`src/rtl/as_gpio_bridge.sv`:
```
// as_gpio_bridge: memory-mapped GPIO output bridge.
// Core stores that hit the GPIO window are queued in a small FIFO and replayed
// one at a time as single-cycle cs_o strobes, with at least CS_GAP idle cycles
// between strobes. Loads in the window return the last emitted value plus the
// queue occupancy.
// Optional build macro AS_GPIO_DROP_EN: stores arriving while the FIFO is full
// are acked and discarded instead of stalling, and a sticky overflow flag is kept.
module as_gpio_bridge #(
  parameter int unsigned NR_GPIOS    = 8,
  parameter int unsigned GPIO_ADDR_W = 8,
  parameter logic [31:0] GPIO_BASE   = 32'h0000_1000,
  parameter int unsigned FIFO_DEPTH  = 4,
  parameter int unsigned CS_GAP      = 1
) (
  input  logic                   clk_i,
  input  logic                   rst_i,
  input  logic                   stb_i,
  input  logic                   we_i,
  input  logic [31:0]            addr_i,
  input  logic [63:0]            wdata_i,
  output logic [63:0]            rdata_o,
  output logic                   ack_o,
  output logic [NR_GPIOS-1:0]    gpio_o,
  output logic [GPIO_ADDR_W-1:0] gpioAddr_o,
  output logic                   cs_o
);

  localparam int unsigned PtrW = $clog2(FIFO_DEPTH);
  localparam int unsigned CntW = PtrW + 1;
  // Gap counter only ever holds values up to CS_GAP-1.
  localparam int unsigned GapW = (CS_GAP > 1) ? $clog2(CS_GAP) : 1;

  localparam logic [1:0] StIdle   = 2'd0;
  localparam logic [1:0] StStrobe = 2'd1;
  localparam logic [1:0] StGap    = 2'd2;

  logic [1:0]             state_q, state_d;
  logic [GapW-1:0]        gap_q, gap_d;
  logic [PtrW-1:0]        wr_ptr_q, rd_ptr_q;
  logic [CntW-1:0]        count_q, count_d;
  logic [GPIO_ADDR_W-1:0] fifo_addr_q [FIFO_DEPTH];
  logic [NR_GPIOS-1:0]    fifo_data_q [FIFO_DEPTH];
  logic [NR_GPIOS-1:0]    gpio_q;
  logic [GPIO_ADDR_W-1:0] gpio_addr_q;
  logic                   cs_q;
  logic                   ack_q;
  logic [63:0]            rdata_q, rdata_d;

  logic                   hit, full, store_req, load_req, push, pop, accept;
  logic [63:0]            wdata_shift;
  logic [NR_GPIOS-1:0]    push_data;
  logic                   ovf_flag;
  logic                   unused_shift;

  // Address decode, store lane extraction and handshake qualification.
  always_comb begin
    hit         = (addr_i[31:GPIO_ADDR_W] == GPIO_BASE[31:GPIO_ADDR_W]);
    // Full is judged on the registered count, so a pop in this cycle never
    // makes room for a push in the same cycle.
    full        = (count_q == CntW'(FIFO_DEPTH));
    store_req   = stb_i & we_i & hit;
    load_req    = stb_i & ~we_i & hit;
    push        = store_req & ~full;
    pop         = (state_q == StIdle) && (count_q != '0);
    wdata_shift = wdata_i >> {addr_i[2:0], 3'b000};
    push_data   = wdata_shift[NR_GPIOS-1:0];
`ifdef AS_GPIO_DROP_EN
    accept      = load_req | store_req;
`else
    accept      = load_req | push;
`endif
  end

  assign unused_shift = ^wdata_shift[63:NR_GPIOS];

`ifdef AS_GPIO_DROP_EN
  logic ovf_q;

  // Sticky overflow: set by any store that finds the queue full.
  always_ff @(posedge clk_i) begin
    if (!rst_i) begin
      ovf_q <= 1'b0;
    end else if (store_req && full) begin
      ovf_q <= 1'b1;
    end
  end

  assign ovf_flag = ovf_q;
`else
  assign ovf_flag = 1'b0;
`endif

  // Occupancy next state; simultaneous push and pop leaves it unchanged.
  always_comb begin
    count_d = count_q;
    if (push && !pop) begin
      count_d = count_q + CntW'(1);
    end else if (!push && pop) begin
      count_d = count_q - CntW'(1);
    end
  end

  // Drain FSM next state: strobe, then CS_GAP forced-idle cycles before the next pop.
  always_comb begin
    state_d = state_q;
    gap_d   = gap_q;
    case (state_q)
      StIdle: begin
        if (count_q != '0) state_d = StStrobe;
      end
      StStrobe: begin
        if (CS_GAP > 1) begin
          state_d = StGap;
          gap_d   = GapW'(CS_GAP - 1);
        end else begin
          state_d = StIdle;
        end
      end
      StGap: begin
        // Leaving on the last decrement makes the strobe period CS_GAP+1.
        if (gap_q <= GapW'(1)) begin
          state_d = StIdle;
          gap_d   = '0;
        end else begin
          gap_d = gap_q - GapW'(1);
        end
      end
      default: state_d = StIdle;
    endcase
  end

  // Load response word: occupancy, overflow flag and last emitted data.
  always_comb begin
    rdata_d                 = '0;
    rdata_d[NR_GPIOS-1:0]   = gpio_q;
    rdata_d[55]             = ovf_flag;
    rdata_d[63:56]          = 8'(count_q);
  end

  // Queue storage; only the pointers need clearing on reset.
  always_ff @(posedge clk_i) begin
    if (push) begin
      fifo_addr_q[wr_ptr_q] <= addr_i[GPIO_ADDR_W-1:0];
      fifo_data_q[wr_ptr_q] <= push_data;
    end
  end

  // Control state, pointers and registered outputs.
  always_ff @(posedge clk_i) begin
    if (!rst_i) begin
      state_q     <= StIdle;
      gap_q       <= '0;
      wr_ptr_q    <= '0;
      rd_ptr_q    <= '0;
      count_q     <= '0;
      gpio_q      <= '0;
      gpio_addr_q <= '0;
      cs_q        <= 1'b0;
      ack_q       <= 1'b0;
      rdata_q     <= '0;
    end else begin
      state_q  <= state_d;
      gap_q    <= gap_d;
      count_q  <= count_d;
      cs_q     <= pop;
      ack_q    <= accept;
      if (push) wr_ptr_q <= wr_ptr_q + PtrW'(1);
      if (pop) begin
        rd_ptr_q    <= rd_ptr_q + PtrW'(1);
        gpio_q      <= fifo_data_q[rd_ptr_q];
        gpio_addr_q <= fifo_addr_q[rd_ptr_q];
      end
      if (load_req) rdata_q <= rdata_d;
    end
  end

  assign rdata_o    = rdata_q;
  assign ack_o      = ack_q;
  assign gpio_o     = gpio_q;
  assign gpioAddr_o = gpio_addr_q;
  assign cs_o       = cs_q;

endmodule

```
`config.mk`:
```
export PLATFORM = ihp-sg13g2
export DESIGN_NAME = as_gpio_bridge
export DESIGN_NICKNAME = d
export VERILOG_FILES = /design/src/rtl/as_gpio_bridge.sv
export SDC_FILE = /design/constraint.sdc
export NUM_CORES = 1
export LEC_CHECK = 0
export BUFFER_PORTS_ARGS = -buffer_cell sg13g2_buf_2
export CORE_ASPECT_RATIO = 1.2
export CORE_MARGIN = 18
export CORE_UTILIZATION = 50
export DETAILED_ROUTE_END_ITERATION = 6
export GPL_TIMING_DRIVEN = 1
export MAX_ROUTING_LAYER = Metal4
export PLACE_DENSITY = 0.76
export SYNTH_ARGS = -nofsm -noshare
export SYNTH_HDL_FRONTEND = slang
export SYNTH_SLANG_ARGS = --single-unit
```
`constraint.sdc`:
```
create_clock -name clk_i -period 1.85 [get_ports clk_i]
set_input_delay 0.185 -clock clk_i [delete_from_list [all_inputs] [get_ports clk_i]]
set_output_delay 0.185 -clock clk_i [all_outputs]
set_load 0.02 [all_outputs]
```
`ihp-sg13g2_excerpts/config.mk`:
```
# Excerpt of ihp-sg13g2/config.mk
# A value set with ?= is a default, which the design's own settings replace.
export DONT_USE_CELLS += \
sg13g2_lgcp_1 \
sg13g2_sighold \
sg13g2_slgcp_1 \
sg13g2_dfrbp_2
export CORE_MARGIN ?= 17.5
export PLACE_DENSITY ?= 0.65
export MIN_ROUTING_LAYER    ?= Metal2
export MAX_ROUTING_LAYER    ?= Metal5
```
`ihp-sg13g2_excerpts/tech.lef`:
```
# Excerpt of ihp-sg13g2/lef/sg13g2_tech.lef
LAYER Metal2
  TYPE ROUTING ;
  DIRECTION VERTICAL ;
  PITCH 0.48 ;
  WIDTH 0.20 ;
END Metal2
LAYER Metal3
  TYPE ROUTING ;
  DIRECTION HORIZONTAL ;
  PITCH 0.42 ;
  WIDTH 0.20 ;
END Metal3
LAYER Metal4
  TYPE ROUTING ;
  DIRECTION VERTICAL ;
  PITCH 0.48 ;
  WIDTH 0.20 ;
END Metal4
LAYER Metal5
  TYPE ROUTING ;
  DIRECTION HORIZONTAL ;
  PITCH 0.42 ;
  WIDTH 0.20 ;
END Metal5
# Excerpt of ihp-sg13g2/lef/sg13g2_stdcell.lef
SITE CoreSite
  CLASS CORE ;
  SIZE 0.48 BY 3.78 ;
END CoreSite
```
`ihp-sg13g2_excerpts/setRC.tcl`:
```
# Excerpt of ihp-sg13g2/setRC.tcl
# Resistance in kohm and capacitance in pF, per um of wire. Final timing uses extracted values instead.
set_layer_rc -layer Metal2 -resistance 2.53519E-03 -capacitance 1.69121E-04
set_layer_rc -layer Metal3 -resistance 1.54329E-03 -capacitance 1.82832E-04
set_layer_rc -layer Metal4 -resistance 6.31424E-04 -capacitance 1.66454E-04
set_layer_rc -layer Metal5 -resistance 6.84051E-04 -capacitance 8.57431E-05
set_wire_rc -signal -resistance 2.07259E-03 -capacitance 1.73072E-04
set_wire_rc -clock -resistance 2.48603E-03 -capacitance 1.44812E-04
```
`ihp-sg13g2_excerpts/cells.lib`:
```
/* Parts of the Liberty data used for synthesis and timing (excerpt, values as in the source).
   Cells: for some kinds of gate, the type with the most instances after synthesis of run 1. Some
   cells of the worst setup path after layout of run 1 are included. Delay tables are given for some
   arcs of that path, cut to the rows and columns near its slews and loads. Of an arc's conditions,
   only those that set its delay on the path are kept. Other cells, attributes and tables are
   omitted. */
/* ihp-sg13g2/lib/sg13g2_stdcell_typ_1p20V_25C.lib */
library (sg13g2_stdcell_typ_1p20V_25C) {
  delay_model : table_lookup;
  capacitive_load_unit (1,pf);
  leakage_power_unit : "1pW";
  time_unit : "1ns";
  voltage_unit : "1V";
  nom_temperature : 25;
  nom_voltage : 1.2;
  operating_conditions (sg13g2_stdcell_typ_1p20V_25C) {
    process : 1;
    temperature : 25;
    voltage : 1.2;
  }
  lu_table_template (TIMING_DELAY_7x7ds1) {
    variable_1 : input_net_transition;
    variable_2 : total_output_net_capacitance;
  }
  cell (sg13g2_buf_1) {
    area : 7.2576;
    cell_leakage_power : 110.317;
    pin (X) {
      direction : "output";
      function : "A";
      max_capacitance : 0.3;
      timing () {
        related_pin : "A";
        timing_sense : positive_unate;
        timing_type : combinational;
        cell_fall (TIMING_DELAY_7x7ds1) {
          index_1 ("0.174, 0.3294");
          index_2 ("0.039, 0.0648");
          values ( \
            "0.198522, 0.256115", \
            "0.229552, 0.287209" \
          );
        }
      }
    }
    pin (A) {
      direction : "input";
      capacitance : 0.00226339;
    }
  }
  cell (sg13g2_dfrbpq_1) {
    area : 48.9888;
    cell_leakage_power : 510.516;
    pin (Q) {
      direction : "output";
      function : "IQ";
      max_capacitance : 0.3;
    }
    pin (CLK) {
      direction : "input";
      capacitance : 0.00276968;
    }
    pin (D) {
      direction : "input";
      capacitance : 0.00141962;
    }
    pin (RESET_B) {
      direction : "input";
      capacitance : 0.00508666;
    }
    ff (IQ,IQN) {
      clear : "RESET_B'";
      clocked_on : "CLK";
      next_state : "D";
    }
  }
  cell (sg13g2_mux2_1) {
    area : 18.144;
    cell_leakage_power : 246.339;
    pin (X) {
      direction : "output";
      function : "(!S*A0)+(S*A1)";
      max_capacitance : 0.3;
      timing () {
        related_pin : "S";
        timing_sense : negative_unate;
        timing_type : combinational;
        when : "(A0 * !A1)";
        cell_rise (TIMING_DELAY_7x7ds1) {
          index_1 ("0.0186, 0.0966, 0.174");
          index_2 ("0.001, 0.0234, 0.039");
          values ( \
            "0.115562, 0.184804, 0.228487", \
            "0.148863, 0.218209, 0.261906", \
            "0.169573, 0.238893, 0.282511" \
          );
        }
      }
    }
    pin (A0) {
      direction : "input";
      capacitance : 0.00278055;
    }
    pin (A1) {
      direction : "input";
      capacitance : 0.00288461;
    }
    pin (S) {
      direction : "input";
      capacitance : 0.00505031;
    }
  }
  cell (sg13g2_nand2_1) {
    area : 7.2576;
    cell_leakage_power : 81.2456;
    pin (Y) {
      direction : "output";
      function : "!(A*B)";
      max_capacitance : 0.3;
    }
    pin (A) {
      direction : "input";
      capacitance : 0.00288593;
    }
    pin (B) {
      direction : "input";
      capacitance : 0.00297812;
    }
  }
  cell (sg13g2_nand3b_1) {
    area : 12.7008;
    pin (Y) {
      direction : "output";
      function : "!(!A_N*B*C)";
      max_capacitance : 0.3;
      timing () {
        related_pin : "B";
        timing_sense : negative_unate;
        timing_type : combinational;
        cell_fall (TIMING_DELAY_7x7ds1) {
          index_1 ("0.3294, 0.6408");
          index_2 ("0.0234, 0.039, 0.0648");
          values ( \
            "0.31072, 0.413477, 0.572987", \
            "0.397579, 0.516569, 0.692803" \
          );
        }
      }
    }
    pin (A_N) {
      direction : "input";
      capacitance : 0.00222256;
    }
    pin (B) {
      direction : "input";
      capacitance : 0.00297309;
    }
    pin (C) {
      direction : "input";
      capacitance : 0.00298984;
    }
  }
  cell (sg13g2_nor4_2) {
    area : 21.7728;
    pin (Y) {
      direction : "output";
      function : "!(A+B+C+D)";
      max_capacitance : 0.6;
      timing () {
        related_pin : "D";
        timing_sense : negative_unate;
        timing_type : combinational;
        cell_rise (TIMING_DELAY_7x7ds1) {
          index_1 ("0.0186, 0.0966");
          index_2 ("0.001, 0.0468");
          values ( \
            "0.0622659, 0.339914", \
            "0.0865372, 0.365531" \
          );
        }
      }
    }
    pin (A) {
      direction : "input";
      capacitance : 0.00575888;
    }
    pin (B) {
      direction : "input";
      capacitance : 0.00571716;
    }
    pin (C) {
      direction : "input";
      capacitance : 0.00567206;
    }
    pin (D) {
      direction : "input";
      capacitance : 0.00553397;
    }
  }
  cell (sg13g2_or2_1) {
    area : 9.072;
    pin (X) {
      direction : "output";
      function : "(A+B)";
      max_capacitance : 0.3;
      timing () {
        related_pin : "A";
        timing_sense : positive_unate;
        timing_type : combinational;
        cell_rise (TIMING_DELAY_7x7ds1) {
          index_1 ("0.0186, 0.0966, 0.174");
          index_2 ("0.001, 0.0234");
          values ( \
            "0.0563667, 0.122341", \
            "0.0935304, 0.160028", \
            "0.117497, 0.184864" \
          );
        }
      }
    }
    pin (A) {
      direction : "input";
      capacitance : 0.00246875;
    }
    pin (B) {
      direction : "input";
      capacitance : 0.00229712;
    }
  }
}
```
# Yosys cells after proc, flatten, opt, wreduce, memory -nomap -nowiden

Memories as Yosys holds them, arrays and structs flattened. A register that Yosys moved wholly into a read port is not among the register bits.
Index checks and enable logic that the tools add are counted.

Memories: 2
Logic and storage cells: 39
Memory bits (writable): 64
Bits of input ports: 100
Flip-flop bits (word level): 21
Output and inout port bits: 82

Reduce and logical (&&, ||, !) cells: 11
Eq/ne operators: 2
Multiplexer cells: 4
Bitwise gates (word level): 8
$add $sub $neg: 4
Shift operators: 1

Memories:

| memory      | depth | bits a word | read ports | clocked after memory_dff | write ports | RTL line | RTL |
|---|---|---|---|---|---|---|---|
| fifo_addr_q | 4     | 8           | 1          | 1                        | 1           | 41       | `logic [GPIO_ADDR_W-1:0] fifo_addr_q [FIFO_DEPTH];` |
| fifo_data_q | 4     | 8           | 1          | 1                        | 1           | 42       | `logic [NR_GPIOS-1:0] fifo_data_q [FIFO_DEPTH];` |

Operators with widths:

| kind                                             | count |
|---|---|
| >> shifter 64 x 6 -> 8 bit                       | 1 |
| == test 24 x 5 -> 1 bit, second input constant   | 1 |
| two-way mux 3 bit                                | 2 |
| bitwise AND 1 bit                                | 5 |
| adder 2 x 1 -> 2 bit, second input constant      | 2 |
| zero test 1 bit                                  | 4 |
| adder 3 x 1 -> 3 bit, second input constant      | 1 |
| == test 3 bit, second input constant             | 1 |
| logical AND 1 bit                                | 3 |
| nonzero test 3 bit                               | 1 |
| subtractor 3 x 1 -> 3 bit, second input constant | 1 |
| zero test 2 bit                                  | 1 |
| two-way mux 1 bit                                | 2 |
| inverter 1 bit                                   | 2 |
| AND reduction 2 bit                              | 1 |
| nonzero test 2 bit                               | 1 |
| bitwise OR 1 bit                                 | 1 |

# Longest topological paths before layout

Gate-level depths: netlist of run 1.

Depth in word-level cells: 7
Gate-level depth with buffers: 10
Depth with buffers taken out: 6

# Least setup slack after synthesis of run 1

Ideal clock, no wire load.

Path type: input -> register
Start: input addr_i[12]
End: memory fifo_data_q[0][0]
Library setup time: 0.122 ns
Stages on the path: 8
Buffers on the path: 2
Arrival: 1.258 ns
Data required time: 1.728 ns
Slack: 0.470 ns
Cells stage by stage: nor2b_2 > nand4_1 > nor4_2 > inv_2 > nor3_2 > buf_8 > buf_8 > mux2_1

Longest elaborated chain between the ends: 5

RTL lines:

| what                                    | RTL line | RTL |
|---|---|---|
| start, declared                         | 19       | `input logic [31:0] addr_i,` |
| == test 24 x 5 -> 1 bit                 | 57       | `hit = (addr_i[31:GPIO_ADDR_W] == GPIO_BASE[31:GPIO_ADDR_W]);` |
| bitwise AND 1 bit                       | 61       | `store_req = stb_i & we_i & hit;` |
| bitwise AND 1 bit                       | 63       | `push = store_req & ~full;` |
| two-way mux 1 bit                       | 142      | `if (push) begin` |
| two-way mux 1 bit (not written as such) | 144      | `fifo_data_q[wr_ptr_q] <= push_data;` |
| end, declared                           | 42       |  |

No other way between the ends.

# Worst setup path after layout of run 1

Start: register count_q[0]
End: memory fifo_addr_q[2][5]

Longest elaborated chain between the ends: 5

RTL lines:

| what                                    | RTL line | RTL |
|---|---|---|
| start, declared                         | 40       | `logic [CntW-1:0] count_q, count_d;` |
| start signal, assigned                  | 164      | `count_q <= count_d;` |
| == test 3 bit                           | 60       | `full = (count_q == CntW'(FIFO_DEPTH));` |
| inverter 1 bit                          | 63       |  |
| bitwise AND 1 bit                       | 63       |  |
| two-way mux 1 bit                       | 142      |  |
| two-way mux 1 bit (not written as such) | 143      | `fifo_addr_q[wr_ptr_q] <= addr_i[GPIO_ADDR_W-1:0];` |
| end, declared                           | 41       |  |

No other way between the ends.

# The excerpt's cells in the synthesized netlist of run 1

Cells by type:

| library cell     | count | total area (µm²) |
|---|---|---|
| dfrbpq_1         | 101   | 4,947.9 |
| buf_1            | 72    | 522.5 |
| mux2_1           | 66    | 1,197.5 |
| nand2_1          | 31    | 225.0 |
| nor4_2           | 3     | 65.3 |
| or2_1            | 2     | 18.1 |
| nand3b_1         | 1     | 12.7 |
| other types (27) | 152   | 2,538.3 |
| all cells        | 428   | 9,527.4 |

# Slew, load and delay along the final worst setup path of run 1

Loads are pin plus wire capacitance. Wire resistance can move a delay away from a plain table lookup.

Path type: register -> register
Clock arrival at the launching flip-flop: 0.2937 ns

Arc by arc:

| library cell | pins     | edge in and out | wire delay to the input (ns) | slew at the input (ns) | output load (pF) | cell delay (ns) |
|---|---|---|---|---|---|---|
| dfrbpq_1     | CLK to Q | rise to rise    | 0.0000                       | 0.0286                 | 0.0265           | 0.2349 |
| or2_1        | A to X   | rise to rise    | 0.0002                       | 0.1132                 | 0.0164           | 0.1445 |
| o21ai_1      | A2 to Y  | rise to fall    | 0.0000                       | 0.0756                 | 0.0071           | 0.0841 |
| nor4_2       | D to Y   | fall to rise    | 0.0001                       | 0.0634                 | 0.0360           | 0.2884 |
| nand3b_1     | B to Y   | rise to fall    | 0.0008                       | 0.3502                 | 0.0241           | 0.3207 |
| buf_1        | A to X   | fall to fall    | 0.0004                       | 0.2500                 | 0.0479           | 0.2331 |
| mux2_1       | S to X   | fall to rise    | 0.0009                       | 0.1540                 | 0.0056           | 0.1785 |

Arrival: 1.7806 ns
Data required time: 2.0265 ns
Slack: 0.2459 ns

==> impl_results.md, run 1 <==
* Cell area after synthesis at 9527 sq um
* Vias in the first global route at 3810
* Max-fanout violation count at 1
* # IOs at 182
* Worst-path clk slew at 0.03 ns
* Routed Metal3 length at 8.586 mm
* Failing checks: fanout limit
* DIE AREA at 30330 sq um
* Worst-Skew Late Latency at 0.30 ns
* First-pass GRT wire length at 26.81 mm
* Die height at 187.2 um
* Worst-margin pin slew at 0.4440 ns
* Combinational share of power at 13.1%
* Mean post-synth cell area at 22.26 sq um
* Setup CP Type: flop to flop
* Setup-failing EPs final at 0
* PostCTS Resize Cnt at 0
* Ant diodes at 0
* Sequential cell fraction of total power at 53.1%
* Setup TNS at 0 ns
* Startpoint types: flop
* CP arrival at 1.78 ns
* Largest net degree at the start of global routing at 17
* Fin crit period at 1.604 ns
* 1st-pass router iterations at 4
* DR WL/cell at 25.45 um
* Synth Warn # at 1
* Via/cell ratio at 5.042
* Achievable Freq at 623.4 MHz
* Gp weighted congestion at 0.7542
* Root Buffer: buf_8
* Floorplan row count at 39
* Top FF cell, synth: dfrbpq_1
* Post-Syn Instances at 428
* CTS H-Tree Depth at 4
* Outcome: finished with violations
* Cell leakage power at 0.4845 uW
* Max_cap viols at 0
* Final Hold Viols at 0
* Die width at 162.0 um
* Slew Limit Fails at 0
* Proportion of layout cells with a drive suffix above 1 at 24.17%
* DR iter-0 viols at 170
* Port bufs at 128
* Initial core utilization at 51.39%
* Core box area at 18540 sq um
* DRT Metal2 WL at 8.771 mm
* Max VDD drop at 7.840 mV
* CP endpoint kind: flop
* Sw Ratio at 17.68%
* P&R area growth vs syn at 27.31%
* Unique masters post-synth at 34
* Clock sinks at 101
* Clock tree from TritonCTS: done
* Setup bufs post-CTS at 0
* GRT Util Overall at 10.80%
* Tot Pwr at 5738 uW
* Post-DP HPWL at 14.41 mm
* Post-layout util at 65.42%
* DRC viols at 0
* Via count at 3484
* Relative slew margins at 82.29%
* Clk pwr share at 33.7%
* RSZ-0062 raised after global routing: no
* Class of the worst hold path: input pin to flop
* TritonCTS buffer count at 17
* Number of antenna violations at the first check in global routing at 0
* Period Utilization, post-route at 86.71%
* TAP cells at 0
* Worst slack at placement at 0.08936 ns
* Placed insts at 663
* Hold-fix buffers, CTS at 0
* Final wirelength at 17.58 mm
* Layout Nets at 782
* Clock Path Buffers at 2
* Post-synthesis sequential area ratio at 51.93%
* ANT nets after route at 0
* Metal4 wire length at 226 um
* PD cells at 473.1 nW/um^2
* Seq cells post-synth at 101
* Data required, critical path at 2.03 ns
* Clock Skew at 0.002650 ns
* CP Max Fanout at 6
* Final worst-path setup slack at 0.2459 ns
* Psw at 1015 uW
* Gr ovfl total at 0
* Final Non-Filler Cells at 691
* Internal power at 4723 uW
## flip-flops by register name, indices dropped and copies added, names as in the netlist
register / flops
fifo_addr_q: 32
fifo_data_q: 32
rdata_o: 11
gpioAddr_o: 8
gpio_o: 8
count_q: 3
rd_ptr_q: 2
wr_ptr_q: 2
ack_o: 1
cs_o: 1
state_q: 1
## cell type report
type / instances / area, sq um
Clock buffer: 17 / 749.3
Clock inverter: 11 / 59.88
Fill cell: 843 / 6410
Inverter: 4 / 23.59
Multi-Input combinational cell: 237 / 3776
Sequential cell: 101 / 4948
Tie cell: 154 / 1118
Timing Repair Buffer: 167 / 1455
## cells by family (layout without fill, tap and decap cells)
kind of cell              count (synthesis)  count (layout)  synth area share, %
other                                     2             154               0.1524
muxes                                   105             105                26.83
DFF                                     101             101                51.93
and+or+nand+nor                          80              80                7.560
buffers and inverters                    88             199                8.284
AOI/OAI and AO/OA                        47              47                4.475
xor gates and xnor gates                  5               5               0.7618
## power by group through the flow
stage / registers [uW] / clock network (uW) / logic [uW]
after global routing: 3050 / 2050 / 815
after CTS: 3050 / 1970 / 745
after global placement: 3080 / 0 / 734
after floorplan: 3060 / 0 / 628
after detailed placement: 3080 / 0 / 742
final: 3050 / 1940 / 753
## stage by stage
step / cell area [sq um] / hold WS, ns
after floorplan: 10630 / 0.2755
after global placement: 11320 / 0.2915
after detailed placement: 11320 / 0.2978
after CTS: 12130 / 0.05427
after global routing: 12130 / 0.05126
final: 12130 / 0.06196
## cells in the mapped netlist, types with 2 or more instances
library cell  number  share of area, %
or2_1              2              0.19
buf_8              6               1.5
nor4_2             3              0.69
nor4_1             2              0.23
nand3_1            4              0.38
nor3_1             5              0.48
a21oi_1           29               2.8
mux4_1            32                13
buf_1             72               5.5
dfrbpq_1         101                52
nand2_1           31               2.4
nor2b_2            2              0.27
o21ai_1           18               1.7
mux2_2             7               1.5
mux2_1            66                13
nor2_1            10              0.76
buf_4              2              0.30
and2_1             2              0.19
buf_2              3              0.29
inv_1              3              0.17
nand2b_1          12               1.1
xnor2_1            4              0.61
## metal layers
layer   vias to the layer above  part of all wire, %  GRT usage [%]
Metal1                     1947                    -              -
Metal2                     1503                   50          18.22
Metal3                       34                   49          13.35
Metal4                        0                  1.3         0.1746
Metal5                        -                    0              -
## layout by cell type, fill, tap and decap left out
cell	synthesis	routed
nor4_1	2	2
nand3b_1	1	1
buf_16	1	16
mux2_2	7	7
inv_2	1	1
buf_2	3	134
a21oi_1	29	29
nand2_2	1	1
inv_1	3	14
or2_1	2	2
o21ai_1	18	18
buf_8	6	1
nor2_1	10	10
nor2_2	1	1
and3_1	1	1
nand4_1	1	1
tiehi	1	101
nor3_2	1	1
nor2b_2	2	2
nor3_1	5	5
dfrbpq_1	101	101
buf_1	72	33
and2_1	2	2
nand3_1	4	4
xor2_1	1	1
nand2b_1	12	12
nor2b_1	1	1
tielo	1	53
mux4_1	32	32
nor4_2	3	3
mux2_1	66	66
nand2_1	31	31
xnor2_1	4	4
## worst max-delay path, cell delays in order (launching register included)
cell and delay, ns:
dfrbpq_1 0.23, or2_1 0.14, o21ai_1 0.08, nor4_2 0.29, nand3b_1 0.32, buf_1 0.23
mux2_1 0.18
## final timing paths
check	depth (start not counted)	start	end	slack (ns)
max	6	count_q[0]	fifo_addr_q[2][5]	0.25
min	2	rst_i	ack_o	0.06
max reg2reg	6	count_q[0]	fifo_addr_q[2][5]	0.25
min reg2reg	2	rdata_o[0]	rdata_o[0]	0.31
(Power assumes the default switching activity.)
==> run 2, diff against run 1 <==
--- a/config.mk
+++ b/config.mk
@@ -5,6 +5,7 @@
 export SDC_FILE = /design/constraint.sdc
 export NUM_CORES = 1
 export LEC_CHECK = 0
+export ABC_AREA = 1
 export BUFFER_PORTS_ARGS = -buffer_cell sg13g2_buf_2
 export CORE_ASPECT_RATIO = 1.2
 export CORE_MARGIN = 18
@@ -12,7 +13,7 @@
 export DETAILED_ROUTE_END_ITERATION = 6
 export GPL_TIMING_DRIVEN = 1
 export MAX_ROUTING_LAYER = Metal4
-export PLACE_DENSITY = 0.76
+export PLACE_DENSITY = 0.75
 export SYNTH_ARGS = -nofsm -noshare
 export SYNTH_HDL_FRONTEND = slang
 export SYNTH_SLANG_ARGS = --single-unit
==> constraint.sdc (replaced) <==
create_clock -name clk_i -period 1.7 [get_ports clk_i]
set_input_delay 0.17 -clock clk_i [delete_from_list [all_inputs] [get_ports clk_i]]
set_output_delay 0.17 -clock clk_i [all_outputs]
set_load 0.02 [all_outputs]
==> run 2 against run 1 <==
The flow still finishes with violations (fanout limit). Via count is 43% higher. Core utilization is 0.76 points higher. Clock-buffer cell count stayed put. Die area is 4.5% higher. Combinational power is 77% higher. Critical path depth is 2 higher. Final cell count is 37% higher. Synthesized area is 5.7% higher.
==> impl_results.md, run 2 <==
* Setup TNS at 0 ns (unchanged)
* Port bufs at 128 (unchanged)
* DIE AREA at 31690 sq um (+4.5%)
* Top FF cell, synth: dfrbpq_1
* Cell area after synthesis at 10070 sq um (+5.7%)
* GRT Util Overall at 12.02% (+1.2 points)
* Seq cells post-synth at 101 (unchanged)
* Most common cell after layout, fill and taps aside: buf_2
* P&R area growth vs syn at 28.35%
* Highest routed layer: Metal4
* Most used cell, CP: nor2_1
* Clock Path Buffers at 2 (unchanged)
* Clock Skew at 0.007027 ns (+0.004377 ns)
* Post-Syn Instances at 670 (+57%)
* Post-DP HPWL at 17.13 mm (+19%)
* Max incr delay on CP at 0.22 ns (-0.10 ns)
* Max-fanout violation count at 1 (unchanged)
* DRC viols at 0 (unchanged)
* Worst-path clk slew at 0.03 ns (about the same)
* Clk pwr share at 29.8% (-3.9 points)
* DR iter-0 viols at 215 (+26%)
* # IOs at 182 (unchanged)
* Mean post-synth cell area at 15.02 sq um (-33%)
* ANT nets after route at 0 (unchanged)
* Slowest-stage cell, CP: dfrbpq_1
* Post-layout util at 66.18% (+0.76 points)
* Worst-margin pin slew at 0.3013 ns (-0.1427 ns)
* Hold-fix buffers, CTS at 0 (unchanged)
* Class of the worst hold path: input pin to flop
* TritonCTS buffer count at 17 (unchanged)
* Sequential cell fraction of total power at 51.3% (-1.8 points)
* Setup CP Type: flop to flop
* Routed Metal3 length at 9.930 mm (+16%)
* Failing checks: fanout limit
* Achievable Freq at 733.7 MHz (+18%)
* Most frequent cells in the layout: buf_2, a21oi_1, dfrbpq_1, tiehi, o21ai_1
* Gp weighted congestion at 0.7537 (about the same)
* Combinational share of power at 18.8% (+5.7 points)
* Vias in the first global route at 5030 (+32%)
* Setup-failing EPs final at 0 (unchanged)
* Largest net degree at the start of global routing at 17 (unchanged)
* CP endpoint kind: flop
* PD cells at 547.2 nW/um^2 (+16%)
* CP arrival at 1.53 ns (-0.25 ns)
* Area leader, netlist: dfrbpq_1
* Die height at 191.4 um (+2.3%)
* Final instance area at 12920 sq um (+6.5%)
* Top-count cell post-synth: a21oi_1
* Worst-Skew Late Latency at 0.30 ns (about the same)
* Synth area leaders: dfrbpq_1, a21oi_1, o21ai_1, buf_1, nor2_1
* CTS H-Tree Depth at 4 (unchanged)
* Number of antenna violations at the first check in global routing at 0 (unchanged)
* Metal4 wire length at 415 um (+84%)
* DR WL/cell at 21.77 um (-14%)
* RSZ-0062 raised after global routing: no
* CP Max Fanout at 8 (+2)
* Area after DPL at 12110 sq um (+7.0%)
* Relative slew margins at 87.98% (+5.7 points)
* Footprint of the multi-input gates at 3957 sq um (+4.8%)
* Ant diodes at 0 (unchanged)
* Synth Warn # at 1 (unchanged)
* Clock sinks at 101 (unchanged)
* Leading cell types by count after synthesis: a21oi_1, dfrbpq_1, o21ai_1, buf_1, nor2_1
* FF+latch area at 4948 sq um (unchanged)
* Fin crit period at 1.363 ns (-0.2412 ns)
* Internal power at 5448 uW (+15%)
* Clock tree from TritonCTS: done
* Setup bufs post-CTS at 0 (unchanged)
* Yosys top cell area share at 49.16% (-2.8 points)
* Psw at 1622 uW (+60%)
* Final wirelength at 20.69 mm (+18%)
* Crit path buf inv count at 2 (+1)
* Post-synthesis sequential area ratio at 49.16% (-2.8 points)
* TAP cells at 0 (unchanged)
* Startpoint types: flop
* Via/cell ratio at 5.251 (+4.1%)
* Core box area at 19520 sq um (+5.3%)
* Layout Nets at 1041 (+33%)
* CP delay by family, top: simple AND/OR/NAND/NOR gates
* Initial core utilization at 51.56% (+0.17 points)
* Proportion of layout cells with a drive suffix above 1 at 21.79% (-2.4 points)
* Slew Limit Fails at 0 (unchanged)
* Max VDD drop at 6.696 mV (-15%)
* Via count at 4988 (+43%)
* Max_cap viols at 0 (unchanged)
* PostCTS Resize Cnt at 0 (unchanged)
* Floorplan row count at 40 (+2.6%)
* Cell leakage power at 0.4952 uW (+2.2%)
* Number of fill cells in the layout at 974 (+16%)
* 1st-pass router iterations at 4 (unchanged)
* Period Utilization, post-route at 80.17% (-6.5 points)
* Final Hold Viols at 0 (unchanged)
* Crit-path cells: nor2_1, a21oi_2, nand2_2, nor3_2, buf_8, buf_1, nor2_1, a21oi_1
* Unique masters post-synth at 27 (-21%)
* Hold slack at 0.07169 ns (+0.009735 ns)
* First-pass GRT wire length at 31.76 mm (+18%)
* Sw Ratio at 22.95% (+5.3 points)
* Outcome: finished with violations
* Die width at 165.5 um (+2.2%)
* DRT Metal2 WL at 10.34 mm (+18%)
* Gr ovfl total at 0 (unchanged)
* Data required, critical path at 1.87 ns (-0.16 ns)
* Root Buffer: buf_8
==> run 2: cell count changes in the layout (fill, tap and decap cells not counted), sizes merged, moves of 16 or more <==
cell,delta
a21oi,+96
o21ai,+67
nor2,+88
nand2,-16
buf,+27
mux2,-52
mux4,-32
a22oi,+16
inv,+59
==> run 2: kinds of logic (layout without fill, tap and decap cells) <==
logic type      Yosys count  after routing  synth area share [%]
xor+xnor                  1              1                0.1442
simple gates            162            162                 13.86
other cells               2            154                0.1442
mux                      21             21                 3.785
compound gates          226            226                 21.52
flops                   101            101                 49.16
buf+inv                 157            285                 11.39
==> run 2: routing by layer <==
metal	vias to the layer above	track usage (%)
Metal2	2233	20.83
Metal5	-	-
Metal3	95	14.59
Metal4	0	0
Metal1	2660	-
==> run 2: worst paths after layout <==
check        slack (ns)                 to        start  cells after the start
max                0.34  fifo_data_q[0][2]   count_q[0]                      8
min                0.07        rdata_o[57]        rst_i                      3
max reg2reg        0.34  fifo_data_q[0][2]   count_q[0]                      8
min reg2reg        0.29        rdata_o[57]  rdata_o[57]                      2
==> run 2: metrics by stage <==
step	setup slack [ns]	instances	total power [uW]
after floorplan	0.5391	822	4540
after global placement	0.2499	922	4937
after detailed placement	0.1869	922	4982
after CTS	0.3348	950	7112
after global routing	0.1852	950	7355
final	0.3371	950	7071
==> run 2: power by group through the flow <==
stage	Combinational, uW	Sequential, uW	Clock [uW]
2_1_floorplan	829	3710	0
5_1_grt	1480	3650	2230
6_report	1330	3630	2110
3_3_place_gp	1280	3650	0
3_5_place_dp	1320	3660	0
4_1_cts	1330	3630	2150
==> run 2: worst register-to-register path, stage delays in order, from the launching register on <==
cell and delay, ns:
dfrbpq_1 0.22, nor2_1 0.11, a21oi_2 0.15, nand2_2 0.12
nor3_2 0.21, buf_8 0.15, buf_1 0.15, nor2_1 0.06
a21oi_1 0.06
==> run 2: layout make-up <==
class	count	share of cell area (%)
clock buffers	17	5.800
tie cells	154	8.650
flip-flops and latches	101	38.30
inverters	63	2.696
multi-input cells	410	30.63
repair buffers	194	13.47
clock inverters	11	0.4634
==> run 3, diff against run 2 <==
--- a/config.mk
+++ b/config.mk
@@ -9,7 +9,7 @@
 export BUFFER_PORTS_ARGS = -buffer_cell sg13g2_buf_2
 export CORE_ASPECT_RATIO = 1.2
 export CORE_MARGIN = 18
-export CORE_UTILIZATION = 50
+export CORE_UTILIZATION = 48
 export DETAILED_ROUTE_END_ITERATION = 6
 export GPL_TIMING_DRIVEN = 1
 export MAX_ROUTING_LAYER = Metal4
==> constraint.sdc (replaced) <==
create_clock -name clk_i -period 1.2 [get_ports clk_i]
set_input_delay 0.12 -clock clk_i [delete_from_list [all_inputs] [get_ports clk_i]]
set_output_delay 0.12 -clock clk_i [all_outputs]
set_load 0.02 [all_outputs]
==> run 3 against run 2 <==
The flow still finishes with violations (fanout limit). Global-route usage decreased by 0.14 points. Die area increased by 3.3%. Clock skew increased by 0.0078 ns. Combinational power increased by 53%. Sequential power increased by 42%. Flip-flop and latch count unchanged. Hold slack got worse by 0.040 ns. Clock-buffer cell count unchanged. Largest cell class unchanged.
==> impl_results.md, run 3 (synthesis results as in run 2) <==
* First-pass GRT wire length at 32.21 mm (+1.4%)
* Proportion of layout cells with a drive suffix above 1 at 23.73% (+1.9 points)
* PD cells at 755.0 nW/um^2 (+38%)
* Initial core utilization at 49.39% (-2.2 points)
* Worst-Skew Late Latency at 0.30 ns (about the same)
* Startpoint types: flop
* Post-DP HPWL at 16.90 mm (-1.3%)
* Post-layout util at 66.14% (about the same)
* ANT nets after route at 0 (unchanged)
* Failing checks: fanout limit
* CP arrival at 1.29 ns (-0.24 ns)
* Cell leakage power at 0.5182 uW (+4.6%)
* Max-fanout violation count at 1 (unchanged)
* DR WL/cell at 21.19 um (-2.7%)
* Clock sinks at 101 (unchanged)
* Vias in the first global route at 5120 (+1.8%)
* Layout Nets at 1073 (+3.1%)
* Area after DPL at 12620 sq um (+4.2%)
* CTS H-Tree Depth at 4 (unchanged)
* Gr ovfl total at 0 (unchanged)
* Placed insts at 950 (+3.0%)
* Most frequent cells in the layout: buf_2, a21oi_1, dfrbpq_1, tiehi, o21ai_1
* Clock tree from TritonCTS: done
* Achievable Freq at 900.6 MHz (+23%)
* Final wirelength at 20.81 mm (+0.59%)
* Max_cap viols at 0 (unchanged)
* Final Non-Filler Cells at 982 (+3.4%)
* CP Max Fanout at 7 (-1)
* Setup CP Type: flop to flop
* Final instance area at 13480 sq um (+4.3%)
* Ant diodes at 0 (unchanged)
* TAP cells at 0 (unchanged)
* DRC viols at 0 (unchanged)
* Clock Skew at 0.01481 ns (+0.007780 ns)
* R2r worst-path depth at 7 (-1)
* Max VDD drop at 9.532 mV (+42%)
* Root Buffer: buf_8
* TritonCTS buffer count at 17 (unchanged)
* Outcome: finished with violations
* Hold slack at 0.03179 ns (-0.03990 ns)
* GRT Util Overall at 11.89% (-0.14 points)
* Via count at 4908 (-1.6%)
* Worst-margin pin slew at 0.2583 ns (-0.04300 ns)
* Setup-failing EPs final at 0 (unchanged)
* Period Utilization, post-route at 92.53% (+12 points)
* Data required, critical path at 1.38 ns (-0.49 ns)
* Slew Limit Fails at 0 (unchanged)
* Floorplan row count at 41 (+2.5%)
* Largest net degree at the start of global routing at 17 (unchanged)
* Relative slew margins at 89.70% (+1.7 points)
* Hold-fix buffers, CTS at 0 (unchanged)
* Via/cell ratio at 4.998 (-4.8%)
* Die height at 194.6 um (+1.7%)
* # IOs at 182 (unchanged)
* Class of the worst hold path: input pin to flop
* Most common cell after layout, fill and taps aside: buf_2
* Worst-path clk slew at 0.03 ns (about the same)
* Core box area at 20380 sq um (+4.4%)
* P&R area growth vs syn at 33.92%
* Die width at 168.2 um (+1.6%)
* Gp weighted congestion at 0.7670 (+1.8%)
* Number of antenna violations at the first check in global routing at 0 (unchanged)
* DIE AREA at 32740 sq um (+3.3%)
* 1st-pass router iterations at 4 (unchanged)
* Final Hold Viols at 0 (unchanged)
* CP endpoint kind: flop
* Clock Path Buffers at 2 (unchanged)
* Port bufs at 128 (unchanged)
* Number of fill cells in the layout at 1034 (+6.2%)
* Tot Pwr at 10180 uW (+44%)
* DR iter-0 viols at 193 (-10%)
* Hold path cells at 3 (unchanged)
* Fin crit period at 1.110 ns (-0.2525 ns)
-- run 3: per-layer routing --
| layer | share of wire [%] | wire [um] | GRT usage, % |
|---|---|---|---|
| Metal2 | 51 | 10680 | 20.36 |
| Metal3 | 48 | 9921 | 14.49 |
| Metal4 | 0.98 | 204 | 0.04108 |
| Metal5 | 0 | 0 | - |
-- run 3: critical path, stage by stage, from the launching register on --
cell      delay [ns]
dfrbpq_1        0.19
nor2_2          0.06
a21oi_2         0.09
nand3_1         0.16
nor2_2          0.14
buf_8           0.12
buf_1           0.08
mux2_1          0.15
-- run 3: stage by stage --
stage	setup TNS, ns	setup slack [ns]
final	0	0.08962
after global routing	-0.005446	-0.005446
after CTS	0	0.06658
after detailed placement	-0.5005	-0.06368
after global placement	-0.02489	-0.01134
after floorplan	0	0.08907
-- run 3: repair_timing --
action,4_1_cts,5_1_grt
resized for setup,0,3
setup buffers,0,4
endpoints found under the setup margin,0,12
-- run 3: final cells by class --
| type | count | area (sq um) | area share (%) |
|---|---|---|---|
| Clock buffer | 17 | 749.3 | 5.559 |
| Multi-Input combinational cell | 410 | 3961 | 29.38 |
| Sequential cell | 101 | 4948 | 36.70 |
| Clock inverter | 11 | 59.88 | 0.4441 |
| Tie cell | 154 | 1118 | 8.291 |
| Inverter | 63 | 348.4 | 2.584 |
| Timing Repair Buffer | 226 | 2297 | 17.04 |
-- run 3: power by group --
part,switching (uW),internal [uW]
sequential,146,4990
combinational,1210,823
clock,980,2020
-- run 3: worst paths after layout --
check | slack, ns | endpoint | from
worst max-delay path | 0.09 | fifo_data_q[1][7] | count_q[1]
worst min-delay path | 0.03 | rdata_o[58] | rst_i
worst max register to register | 0.09 | fifo_data_q[1][7] | count_q[1]
worst min register to register | 0.28 | rdata_o[58] | rdata_o[58]
